File: config.mk
export PLATFORM = asap7
export DESIGN_NAME = mdio_arbiter
export DESIGN_NICKNAME = d
export VERILOG_FILES = /design/src/rtl/mdio_arb_pkg.sv /design/src/rtl/mdio_arbiter.sv
export SDC_FILE = /design/constraint.sdc
export NUM_CORES = 1
export LEC_CHECK = 0
export ABC_AREA = 1
export BUFFER_PORTS_ARGS = -buffer_cell BUFx2_ASAP7_75t_R
export CAP_MARGIN = 20
export CORE_MARGIN = 1
export CORE_UTILIZATION = 60
export CORNER = TC
export CTS_CLUSTER_SIZE = 8
export DETAILED_ROUTE_END_ITERATION = 6
export PLACE_DENSITY_LB_ADDON = 0.1
export SYNTH_ARGS = -nofsm -noshare
export SYNTH_HDL_FRONTEND = slang
export SYNTH_SLANG_ARGS = --single-unit
File: constraint.sdc
# times in ps, capacitances in fF
create_clock -name clock -period 560 [get_ports clock]
set_clock_uncertainty 10 [all_clocks]
set_input_delay 28 -clock clock [delete_from_list [all_inputs] [get_ports clock]]
set_output_delay 28 -clock clock [all_outputs]
set_load 1 [all_outputs]
File: src/rtl/mdio_arb_pkg.sv
// Shared types and helpers for the two-requester MDIO engine arbiter.
// Latency: none (types, constants and pure functions only).
// Backpressure: not applicable.
package mdio_arb_pkg;

    typedef enum logic [2:0] {
        ST_IDLE,
        ST_ISSUE,
        ST_WAIT_BUSY,
        ST_WAIT_DONE,
        ST_NEXT,
        ST_ACK
    } arb_state_t;

    // Function field of the MMD access control register (bits 15:14)
    localparam logic [1:0] MMD_FN_ADDR = 2'b00;
    localparam logic [1:0] MMD_FN_DATA = 2'b01;

    // Index of the final frame of an indirect MMD sequence
    localparam logic [1:0] MMD_LAST_STEP = 2'd3;

    // Read data returned on abort, and for write transactions
    localparam logic [15:0] RDATA_DEFAULT = 16'hFFFF;
    localparam logic [15:0] RDATA_WRITE   = 16'h0000;

    // One engine frame: direction, register address, write data
    typedef struct packed {
        logic        wr;
        logic [4:0]  addr;
        logic [15:0] data;
    } frame_t;

    function automatic logic [15:0] mmd_ctrl(input logic [1:0] fn, input logic [4:0] devad);
        return {fn, 9'b0, devad};
    endfunction

    // Frame to put on the engine for a given step of a transaction.
    // Direct accesses are a single frame; MMD accesses walk the 0x0D/0x0E sequence.
    function automatic frame_t frame_for_step(
        input logic        mmd,
        input logic        wr,
        input logic [4:0]  devad,
        input logic [15:0] addr,
        input logic [15:0] wdata,
        input logic [1:0]  step,
        input logic [4:0]  ctrl_addr,
        input logic [4:0]  data_addr
    );
        frame_t f;
        f.wr   = wr;
        f.addr = addr[4:0];
        f.data = wdata;
        if (mmd) begin
            case (step)
                2'd0: begin
                    f.wr   = 1'b1;
                    f.addr = ctrl_addr;
                    f.data = mmd_ctrl(MMD_FN_ADDR, devad);
                end
                2'd1: begin
                    f.wr   = 1'b1;
                    f.addr = data_addr;
                    f.data = addr;
                end
                2'd2: begin
                    f.wr   = 1'b1;
                    f.addr = ctrl_addr;
                    f.data = mmd_ctrl(MMD_FN_DATA, devad);
                end
                default: begin
                    f.wr   = wr;
                    f.addr = data_addr;
                    f.data = wdata;
                end
            endcase
        end
        return f;
    endfunction

endpackage

File: src/rtl/mdio_arbiter.sv
// Round-robin arbiter sharing one MDIO engine between the cfg sequencer and host access path.
// Latency: grant -> ISSUE 1 cycle; ack 1 cycle after the final frame's eng_ready returns.
// Backpressure: requesters hold req until ack; grants only when the engine reports ready; per-frame timeout.
module mdio_arbiter
    import mdio_arb_pkg::*;
#(
    parameter int         TIMEOUT_CYC   = 4096,
    parameter logic [4:0] MMD_CTRL_ADDR = 5'h0d,
    parameter logic [4:0] MMD_DATA_ADDR = 5'h0e
) (
    input  logic        clock,
    input  logic        reset_n,

    input  logic        cfg_req,
    input  logic        cfg_wr,
    input  logic [4:0]  cfg_addr,
    input  logic [15:0] cfg_wdata,
    output logic        cfg_ack,
    output logic [15:0] cfg_rdata,
    output logic        cfg_err,

    input  logic        host_req,
    input  logic        host_wr,
    input  logic        host_mmd,
    input  logic [4:0]  host_devad,
    input  logic [15:0] host_addr,
    input  logic [15:0] host_wdata,
    output logic        host_ack,
    output logic [15:0] host_rdata,
    output logic        host_err,

    input  logic        eng_ready,
    input  logic [15:0] eng_rd_data,
    output logic        eng_rd_request,
    output logic        eng_wr_request,
    output logic [4:0]  eng_addr,
    output logic [15:0] eng_wr_data,

    output logic        busy,
    output logic        grant_host
);

    localparam logic [12:0] TIMEOUT_VAL = 13'(TIMEOUT_CYC);

    arb_state_t  state;
    logic [1:0]  step;
    logic [12:0] timer;
    logic        last_host;      // arbitration history, resets to host so cfg wins the first tie

    // Request fields captured at grant
    logic        lat_host;
    logic        lat_mmd;
    logic        lat_wr;
    logic [4:0]  lat_devad;
    logic [15:0] lat_addr;
    logic [15:0] lat_wdata;

    logic        req_any;
    logic        pick_host;
    logic        new_mmd;
    logic        new_wr;
    logic [4:0]  new_devad;
    logic [15:0] new_addr;
    logic [15:0] new_wdata;
    frame_t      grant_frame;
    frame_t      next_frame;
    logic        last_step;
    logic        timed_out;
    logic        done_ok;
    logic        finish_now;
    logic [15:0] finish_rdata;

    // Winner selection, first/next frame contents and completion conditions
    always_comb begin
        req_any   = cfg_req | host_req;
        pick_host = host_req & (~cfg_req | ~last_host);

        if (pick_host) begin
            new_mmd   = host_mmd;
            new_wr    = host_wr;
            new_devad = host_devad;
            new_addr  = host_addr;
            new_wdata = host_wdata;
        end else begin
            new_mmd   = 1'b0;
            new_wr    = cfg_wr;
            new_devad = 5'd0;
            new_addr  = {11'b0, cfg_addr};
            new_wdata = cfg_wdata;
        end

        grant_frame = frame_for_step(new_mmd, new_wr, new_devad, new_addr, new_wdata,
                                     2'd0, MMD_CTRL_ADDR, MMD_DATA_ADDR);
        next_frame  = frame_for_step(lat_mmd, lat_wr, lat_devad, lat_addr, lat_wdata,
                                     step + 2'd1, MMD_CTRL_ADDR, MMD_DATA_ADDR);

        last_step    = ~lat_mmd | (step == MMD_LAST_STEP);
        timed_out    = ((state == ST_WAIT_BUSY) || (state == ST_WAIT_DONE)) && (timer == TIMEOUT_VAL);
        done_ok      = (state == ST_WAIT_DONE) & eng_ready & ~timed_out & last_step;
        finish_now   = timed_out | done_ok;
        // The final frame's direction is always the requester's wr bit
        finish_rdata = timed_out ? RDATA_DEFAULT : (lat_wr ? RDATA_WRITE : eng_rd_data);
    end

    // Transaction sequencer with registered engine handshake and completion outputs
    always_ff @(posedge clock or negedge reset_n) begin
        if (!reset_n) begin
            state          <= ST_IDLE;
            step           <= 2'd0;
            timer          <= 13'd0;
            last_host      <= 1'b1;
            lat_host       <= 1'b0;
            lat_mmd        <= 1'b0;
            lat_wr         <= 1'b0;
            lat_devad      <= 5'd0;
            lat_addr       <= 16'd0;
            lat_wdata      <= 16'd0;
            cfg_ack        <= 1'b0;
            cfg_rdata      <= 16'd0;
            cfg_err        <= 1'b0;
            host_ack       <= 1'b0;
            host_rdata     <= 16'd0;
            host_err       <= 1'b0;
            eng_rd_request <= 1'b0;
            eng_wr_request <= 1'b0;
            eng_addr       <= 5'd0;
            eng_wr_data    <= 16'd0;
            busy           <= 1'b0;
            grant_host     <= 1'b0;
        end else begin
            eng_rd_request <= 1'b0;
            eng_wr_request <= 1'b0;
            cfg_ack        <= 1'b0;
            cfg_err        <= 1'b0;
            host_ack       <= 1'b0;
            host_err       <= 1'b0;

            case (state)
                ST_IDLE: begin
                    // eng_ready gating also lets a frame left over from a reset finish first
                    if (eng_ready && req_any) begin
                        lat_host       <= pick_host;
                        lat_mmd        <= new_mmd;
                        lat_wr         <= new_wr;
                        lat_devad      <= new_devad;
                        lat_addr       <= new_addr;
                        lat_wdata      <= new_wdata;
                        last_host      <= pick_host;
                        grant_host     <= pick_host;
                        busy           <= 1'b1;
                        step           <= 2'd0;
                        eng_addr       <= grant_frame.addr;
                        eng_wr_data    <= grant_frame.data;
                        eng_wr_request <= grant_frame.wr;
                        eng_rd_request <= ~grant_frame.wr;
                        state          <= ST_ISSUE;
                    end
                end
                ST_ISSUE: begin
                    timer <= 13'd0;
                    state <= ST_WAIT_BUSY;
                end
                ST_WAIT_BUSY: begin
                    timer <= timer + 13'd1;
                    if (!eng_ready) begin
                        state <= ST_WAIT_DONE;
                    end
                end
                ST_WAIT_DONE: begin
                    timer <= timer + 13'd1;
                    if (eng_ready && !last_step) begin
                        state <= ST_NEXT;
                    end
                end
                ST_NEXT: begin
                    step           <= step + 2'd1;
                    eng_addr       <= next_frame.addr;
                    eng_wr_data    <= next_frame.data;
                    eng_wr_request <= next_frame.wr;
                    eng_rd_request <= ~next_frame.wr;
                    state          <= ST_ISSUE;
                end
                ST_ACK: begin
                    busy  <= 1'b0;
                    state <= ST_IDLE;
                end
                default: begin
                    state <= ST_IDLE;
                end
            endcase

            // Normal completion or abort: skip any remaining MMD steps and report
            if (finish_now) begin
                state <= ST_ACK;
                if (lat_host) begin
                    host_ack   <= 1'b1;
                    host_rdata <= finish_rdata;
                    host_err   <= timed_out;
                end else begin
                    cfg_ack    <= 1'b1;
                    cfg_rdata  <= finish_rdata;
                    cfg_err    <= timed_out;
                end
            end
        end
    end

endmodule

==> out/qor.txt, run 1 <==
Hold path startpoint - eng_rd_data[8]
Ranking of synthesized cells by area - DFFASRHQNx1, NAND2x1, AOI21x1, NOR2x1, INVx1
Worst EP arrival - 483 ps
Top Family by Delay on Critical Path - simple AND/OR/NAND/NOR gates
CP Capture Type - flop
Clock latency on the worst-skew pair - 84 ps
Power Density - 10,730 nW/um^2
Most frequent cells in the layout - BUFx2, INVx1, DFFASRHQNx1, TIEHIx1, NAND2x1
Multi-input logic area - 49.16 um^2
Crit share post-route - 76.65%
Final Power - 1466 uW
CTS sink cnt - 119
Critical path launch point type - flop
Reg2reg path depth - 7
Buf/Inv on CP - 2
Largest net degree at the start of global routing - 62
CTS tree - done
Die Wd - 15.21 um
End of the worst hold path - host_rdata[8]$_DFFE_PN0P_
Crit Path Category - reg -> reg
First drt pass iteration count - 5
Maximum VDD drop - 3.509 mV
Routed vias - 8,231
Post-route cell area - 136.6 um^2
Syn_area_per_cell - 0.1317 um^2
Overall Global Routing Usage - 12.58%
Ys flop type - DFFASRHQNx1
Status - finished clean
Pleak - 0.09456 uW
Crit path time final - 429.2 ps
Cells after DPL - 1,116
Post-Syn Instances - 795
FF+latch area - 45.11 um^2
Max-Cap Viols - 0
Worst path max stage delay - 103 ps
Detail Route M3 WL - 1131 um
Worst reg2reg startpoint - state[2]$_DFFE_PN0P_
CTS Buffer Depth - 2
Post-DRT Antenna Nets - 0
Synth top area share - 43.09%
Yosys Warn Count - 1
Vert. Die Dim - 15.21 um
Root Driver - BUFx4
Antenna cells - 0
CP required - 614 ps
Post-synthesis sequential area ratio - 43.09%
CP Max Fanout - 24
Port bufs - 142
Slew @ Worst Pin - 269.1 ps
Drt initial violations - 138
Share of post-route cells with drive strength above 1 - 37.82%
Routed wl M4 - 303 um
Crit-path slowest cell - INVx1
Vias/cell - 6.298
Initial Utilization - 61.31%
Post-synthesis register bit count - 119
H-tree level count - 4
Most used cell, CP - NOR2x1
Nets@finish - 1,280
Fmax - 2330 MHz
DRT Wirelength - 2287 um
Setup TNS - 0 ps
PostCTS Resize Cnt - 0
Final hold slack - 2.728 ps
Async SR Flop Fraction - 100.0%
Critical R2R Capture - lat_wdata[14]$_DFFE_PN0P_
Slew Viols, Final - 0
Post-DP Area - 119.7 um^2
Fin. Hold Viols - 0
Vias in the first global route - 7,810
Overflow after GRT - 0
Total core area - 170.8 um^2
DP HPWL - 1480 um
First-pass GRT wire length - 3744 um
CTS Buf Count - 17
DRC Markers - 0
Placer congestion estimate - 0.5673
Synth cell types - 30
RSZ-0062 raised after global routing - false
Die area - 231.3 um^2
Min-Delay Path Class - in -> reg
Worst path cell trace - NAND2x1 -> NOR2x1 -> NAND2x2 -> INVx1 -> NOR2x1 -> AO21x1 -> BUFx2
Fill cells - 854
CTS clk-pin slew, worst paths - 14 ps
P&R area growth vs syn - 30.48%
Commonest non-fill, non-tap cell in the layout - BUFx2
DRT M2 WL - 768 um
Routed wire length per instance - 1.750 um
Max-slew headroom - 15.91%
FP Rows - 48
Cell area after synthesis - 104.7 um^2
Cell taking the most area after synthesis - DFFASRHQNx1
R2r setup slk - 131 ps
Setup-failing EPs final - 0
I/O pin cnt - 143
Hold Path Stages - 6
Cell Count, Final, Fillers Out - 1,307
-- Yosys cell counts (2+ instances only) --
cell,instances
INVx1,146
DFFASRHQNx1,119
NAND2x1,101
NOR2x1,82
AOI21x1,68
AO21x1,60
AND2x2,54
OA21x2,27
BUFx2,24
NOR2x2,19
OAI21x1,19
AOI22x1,17
AO22x2,10
AO22x1,8
AND3x1,6
BUFx3,6
NAND2x2,6
BUFx6f,4
BUFx4f,3
OR3x1,3
BUFx12f,2
INVx2,2
INVx3,2
-- worst max-delay path by stage --
stage | from | end | cells after the start
final | state[2]$_DFFE_PN0P_ | lat_wdata[14]$_DFFE_PN0P_ | 7
after global routing | state[2]$_DFFE_PN0P_ | lat_wr$_DFFE_PN0P_ | 7
after CTS | state[2]$_DFFE_PN0P_ | eng_wr_data[9]$_DFFE_PN0P_ | 7
after detailed placement | state[2]$_DFFE_PN0P_ | eng_wr_data[15]$_DFFE_PN0P_ | 7
after global placement | state[2]$_DFFE_PN0P_ | eng_wr_data[8]$_DFFE_PN0P_ | 7
after floorplan | state[1]$_DFFE_PN0P_ | cfg_rdata[15]$_DFFE_PN0P_ | 7
-- worst min-delay path, stage by stage --
cell and delay (ps):
BUFx2 15, BUFx2 17, NAND2x1 11, NAND2x1 12
NOR2x1 15, NOR2x2 11
-- timing repair --
item	CTS	global route
setup buffers	0	0
endpoints found under the hold margin	153	2
hold buffers	157	2
-- sequential cells by signal (all words and copies together) (netlist names), 2 cells and up --
name,flops
lat_devad,5
timer,13
eng_wr_data,16
lat_addr,16
cfg_rdata,16
eng_addr,5
host_rdata,16
state,3
lat_wdata,16
step,2
-- layout make-up --
type | count | share of cell area (%)
Tie cell | 119 | 3.810
Tap cell | 96 | 2.049
Clock inverter | 8 | 0.5016
Multi-Input combinational cell | 486 | 35.99
Clock buffer | 24 | 3.394
Timing Repair Buffer | 305 | 16.37
Sequential cell | 119 | 33.02
Inverter | 150 | 4.867
-- cell families (layout without fill, tap and decap cells) --
logic type | after synthesis | count (layout) | synth area share (%)
other cells | 1 | 119 | 0.04178
flops | 119 | 119 | 43.09
compound gates | 211 | 211 | 22.38
simple gates | 275 | 275 | 24.58
buf+inv | 189 | 487 | 9.915
-- through the flow --
stage,setup slack (ps),utilization [%]
floorplan,261.4,-
global placement,145.8,70.10
detailed placement,135.2,70.10
CTS,134.6,79.92
global route,114.9,80.00
finish,130.8,80.00
-- metal layers --
| layer | GRT usage, % | vias to the layer above | share of wire, % |
|---|---|---|---|
| M1 | - | 3155 | - |
| M2 | 28.51 | 4328 | 34 |
| M3 | 25.33 | 648 | 49 |
| M4 | 4.019 | 100 | 13 |
| M5 | 3.950 | 0 | 3.7 |
| M6 | 0 | 0 | 0 |
| M7 | 0 | - | 0 |
-- where the power goes --
part	internal (uW)	total [uW]	switching [uW]
registers	395	456	60.9
clock network	176	286	110
logic	315	724	409
total	886	1470	580
(Power assumes the default switching activity.)
==> run 2: changes to the inputs <==
--- a/config.mk
+++ b/config.mk
@@ -9,7 +9,7 @@
 export BUFFER_PORTS_ARGS = -buffer_cell BUFx2_ASAP7_75t_R
 export CAP_MARGIN = 20
 export CORE_MARGIN = 1
-export CORE_UTILIZATION = 60
+export CORE_UTILIZATION = 57
 export CORNER = TC
 export CTS_CLUSTER_SIZE = 8
 export DETAILED_ROUTE_END_ITERATION = 6
==> constraint.sdc (replaced) <==
# times in ps, capacitances in fF
create_clock -name clock -period 440 [get_ports clock]
set_clock_uncertainty 10 [all_clocks]
set_input_delay 22 -clock clock [delete_from_list [all_inputs] [get_ports clock]]
set_output_delay 22 -clock clock [all_outputs]
set_load 1 [all_outputs]
==> out/qor.txt, run 2 (synthesized netlist as in run 1, its figures left out) <==
Crit Path Category - reg -> reg
FP Rows - 49
Maximum VDD drop - 4.280 mV
CP required - 492 ps
Slew Viols, Final - 0
Largest net degree at the start of global routing - 61
Crit path time final - 341.2 ps
Status - finished clean
Nets@finish - 1,331
P&R area growth vs syn - 34.52%
CP Capture Type - flop
CTS tree - done
Port bufs - 142
Routed vias - 8,478
Vias in the first global route - 7,955
I/O pin cnt - 143
Final hold slack - 3.784 ps
Most frequent cells in the layout - BUFx2, INVx1, DFFASRHQNx1, TIEHIx1, NAND2x1
Drt initial violations - 172
First-pass GRT wire length - 3834 um
Share of post-route cells with drive strength above 1 - 40.33%
CTS Buffer Depth - 2
Worst EP arrival - 394 ps
Cells after DPL - 1,131
Setup-failing EPs final - 0
Clock latency on the worst-skew pair - 83 ps
Setup TNS - 0 ps
Routed wire length per instance - 1.735 um
Antenna cells - 0
Overflow after GRT - 0
CTS clk-pin slew, worst paths - 14 ps
Vert. Die Dim - 15.55 um
Post-DRT Antenna Nets - 0
Slew @ Worst Pin - 215.5 ps
Placement Setup Slack - 107.0 ps
Die area - 241.9 um^2
Overall Global Routing Usage - 12.16%
DRT Wirelength - 2359 um
First drt pass iteration count - 4
Die Wd - 15.55 um
Fmax - 2931 MHz
Commonest non-fill, non-tap cell in the layout - BUFx2
H-tree level count - 4
Worst Setup SP - step[0]$_DFFE_PN0P_
Max-slew headroom - 32.67%
Initial Utilization - 58.62%
CP Max Fanout - 15
Final worst slack - 98.83 ps
CTS Buf Count - 17
DP HPWL - 1484 um
Crit share post-route - 77.54%
Pleak - 0.09987 uW
Fin. Hold Viols - 0
RSZ-0062 raised after global routing - false
Root Driver - BUFx4
Setup bufs post-CTS - 0
Placer congestion estimate - 0.5707
CTS sink cnt - 119
CTS Hold Buffers Added - 193
Vias/cell - 6.234
Cell Count, Final, Fillers Out - 1,360
Fill cells - 857
Total core area - 178.6 um^2
Worst reg2reg startpoint - step[0]$_DFFE_PN0P_
Max-Cap Viols - 0
Critical path launch point type - flop
Post-route cell area - 140.8 um^2
Min-Delay Path Class - in -> reg
Post-DP Area - 121.0 um^2
Power Density - 13,370 nW/um^2
Hold path startpoint - cfg_addr[0]
DRC Markers - 0
## run 2: changes by cell type in the layout (fill, tap and decap cells not counted)
cell / previous run / this run
BUFx2: 301 / 339
BUFx3: 4 / 15
BUFx8: 1 / 6
INVx4: 3 / 0
BUFx10: 21 / 19
BUFx6f: 1 / 3
INVx3: 5 / 7
INVx5: 2 / 0
## run 2: power by group
part,internal [uW],switching [uW],total [uW]
clock network,233,132,365
registers,503,76.1,579
logic,413,527,939
total,1150,734,1880
## run 2: path summary, 6_finish.rpt
check | slack, ps | cells past startpoint | end
min in group asynchronous | 12 | 6 | last_host$_DFFE_PN1P_
setup / recovery | 99 | 8 | cfg_rdata[14]$_DFFE_PN0P_
setup reg to reg | 99 | 8 | cfg_rdata[14]$_DFFE_PN0P_
max in group asynchronous | 348 | 6 | lat_devad[0]$_DFFE_PN0P_
hold reg to reg | 51 | 1 | eng_wr_data[14]$_DFFE_PN0P_
hold / removal | 4 | 6 | eng_addr[0]$_DFFE_PN0P_
## run 2: area by class of cell
| class | instances | area (um^2) | area share [%] |
|---|---|---|---|
| multi-input cells | 486 | 49.16 | 34.91 |
| flip-flops and latches | 119 | 45.11 | 32.03 |
| repair buffers | 356 | 26.49 | 18.81 |
| inverters | 150 | 6.648 | 4.720 |
| tie cells | 119 | 5.205 | 3.696 |
| clock buffers | 27 | 5.001 | 3.551 |
| well taps | 98 | 2.858 | 2.029 |
| clock inverters | 5 | 0.3645 | 0.2588 |
## run 2: metrics by stage
stage	util [%]	total power (uW)
6_report	78.86	1883
3_5_place_dp	67.76	1454
5_1_grt	78.86	1951
4_1_cts	78.69	1877
2_1_floorplan	-	1285
3_3_place_gp	67.76	1447
## run 2: worst max-delay path: stages (launching register included)
cell and delay, ps:
DFFASRHQNx1 77, INVx3 31, NOR2x1 27, NOR3x1 34
INVx1 21, NAND2x2 42, BUFx6f 39, AOI21x1 19
NOR2x2 13
## run 2: per-layer routing
metal | vias up | track usage (%) | routed length, um
M1 | 3257 | - | -
M2 | 4515 | 26.88 | 792
M3 | 609 | 25.09 | 1207
M4 | 97 | 3.799 | 269
M5 | 0 | 3.712 | 89
M6 | 0 | 0 | 0
M7 | - | 0 | 0
==> run 3: changes to the inputs <==
==> constraint.sdc (replaced) <==
# times in ps, capacitances in fF
create_clock -name clock -period 328 [get_ports clock]
set_clock_uncertainty 10 [all_clocks]
set_input_delay 16.4 -clock clock [delete_from_list [all_inputs] [get_ports clock]]
set_output_delay 16.4 -clock clock [all_outputs]
set_load 1 [all_outputs]
==> out/qor.txt, run 3 (synthesized netlist as in run 1, its figures left out) <==
Die Wd - 15.55 um
Min-Delay Path Class - in -> reg
Routed vias - 8,859
Post-route cell area - 144.4 um^2
P&R area growth vs syn - 37.91%
Initial Utilization - 58.62%
Drt initial violations - 188
DRT M2 WL - 846 um
Most frequent cells in the layout - BUFx2, INVx1, DFFASRHQNx1, TIEHIx1, NAND2x1
Nets@finish - 1,376
CP required - 382 ps
Final Core Density - 80.84%
CTS tree - done
FP Rows - 49
Post-DRT Antenna Nets - 0
Commonest non-fill, non-tap cell in the layout - BUFx2
Port bufs - 142
Status - finished clean
Crit-path slowest cell - DFFASRHQNx1
Setup-failing EPs final - 0
Worst path max stage delay - 82 ps
Crit path time final - 321.9 ps
Total core area - 178.6 um^2
Fill cells - 832
Power Density - 17,540 nW/um^2
Share of post-route cells with drive strength above 1 - 42.39%
CTS Buf Count - 17
Die area - 241.9 um^2
Vert. Die Dim - 15.55 um
Vias in the first global route - 8,437
Routed wl M4 - 287 um
DRT Wirelength - 2515 um
DP HPWL - 1547 um
CTS clk-pin slew, worst paths - 15 ps
I/O pin cnt - 143
RSZ-0062 raised after global routing - true
Clock latency on the worst-skew pair - 84 ps
Largest net degree at the start of global routing - 46
First drt pass iteration count - 4
DRC Markers - 0
Top Family by Delay on Critical Path - simple AND/OR/NAND/NOR gates
Pleak - 0.1038 uW
CTS Buffer Depth - 2
Root Driver - BUFx4
Vias/cell - 6.305
Post-DP Area - 122.4 um^2
CP Max Fanout - 17
Fmax - 3106 MHz
Final Power - 2532 uW
Maximum VDD drop - 5.992 mV
Detail Route M3 WL - 1268 um
Slew @ Worst Pin - 215.6 ps
Cell Count, Final, Fillers Out - 1,405
Overall Global Routing Usage - 12.96%
Crit share post-route - 98.15%
CTS sink cnt - 119
Slew Viols, Final - 0
Max-slew headroom - 32.63%
Antenna cells - 0
Worst EP arrival - 376 ps
Fin. Hold Viols - 0
CP Capture Type - flop
Crit Path Category - reg -> reg
Overflow after GRT - 0
Worst path cell trace - NAND2x1 -> NOR2x1 -> INVx2 -> BUFx3 -> OA21x2 -> NAND2x1 -> BUFx2 -> AOI21x1
Most used cell, CP - NAND2x1
Max-Cap Viols - 0
Critical path launch point type - flop
Placer congestion estimate - 0.5653
H-tree level count - 4
Routed wire length per instance - 1.790 um
Buf/Inv on CP - 3
Cells after DPL - 1,144
First-pass GRT wire length - 4049 um
Setup TNS - 0 ps
-- run 3: cell types whose count changed in the layout (fill, tap and decap cells not counted), sizes merged --
cell     change
BUF         +38
CKINVDC      +1
INV          +6
-- run 3: timing repair --
action | 4_1_cts | 5_1_grt
hold buffers | 227 | 0
endpoints found under the setup margin | 0 | 14
gates resized for setup | 0 | 0
setup buffers | 0 | 2
hold endpoints to repair | 141 | 0
-- run 3: final cells by class --
class / count / area, um^2 / share of cell area (%)
Sequential cell: 119 / 45.11 / 31.24
Multi-Input combinational cell: 486 / 49.16 / 34.05
Inverter: 150 / 6.648 / 4.605
Clock buffer: 20 / 3.980 / 2.757
Timing Repair Buffer: 401 / 30.12 / 20.86
Tap cell: 98 / 2.858 / 1.979
Clock inverter: 12 / 1.298 / 0.8987
Tie cell: 119 / 5.205 / 3.605
-- run 3: metrics by stage --
stage / hold slack [ps] / worst slack, ps
4_1_cts: 0.03782 / 11.29
6_report: 2.432 / 6.084
3_3_place_gp: 29.58 / 22.30
5_1_grt: 2.306 / -0.8647
3_5_place_dp: 30.00 / 18.69
2_1_floorplan: -20.27 / 29.37
-- run 3: worst paths after layout --
kind / slack, ps / cells after the start / startpoint / to
max in group asynchronous: 181 / 5 / reset_n / last_host$_DFFE_PN1P_
setup reg to reg: 6 / 8 / state[0]$_DFFE_PN0P_ / eng_wr_data[1]$_DFFE_PN0P_
hold / removal: 2 / 7 / eng_rd_data[2] / cfg_rdata[2]$_DFFE_PN0P_
min in group asynchronous: 17 / 6 / reset_n / lat_addr[4]$_DFFE_PN0P_
hold reg to reg: 52 / 1 / eng_wr_data[14]$_DFFE_PN0P_ / eng_wr_data[14]$_DFFE_PN0P_
setup / recovery: 6 / 8 / state[0]$_DFFE_PN0P_ / eng_wr_data[1]$_DFFE_PN0P_
-- run 3: routing by layer --
metal	vias up	global-route usage, %
M6	0	0
M7	-	0
M2	4706	28.98
M3	696	26.61
M1	3347	-
M5	2	4.652
M4	108	3.249
-- run 3: power breakdown --
| part | internal [uW] | switching, uW | total, uW |
|---|---|---|---|
| Clock | 269 | 202 | 472 |
| Combinational | 566 | 729 | 1300 |
| Sequential | 674 | 91.0 | 765 |
-- run 3: worst reg2reg max path, stage by stage, from the launching register on --
cell and delay [ps]:
DFFASRHQNx1 82, NAND2x1 55, NOR2x1 29, INVx2 16
BUFx3 37, OA21x2 32, NAND2x1 9, BUFx2 19
AOI21x1 12
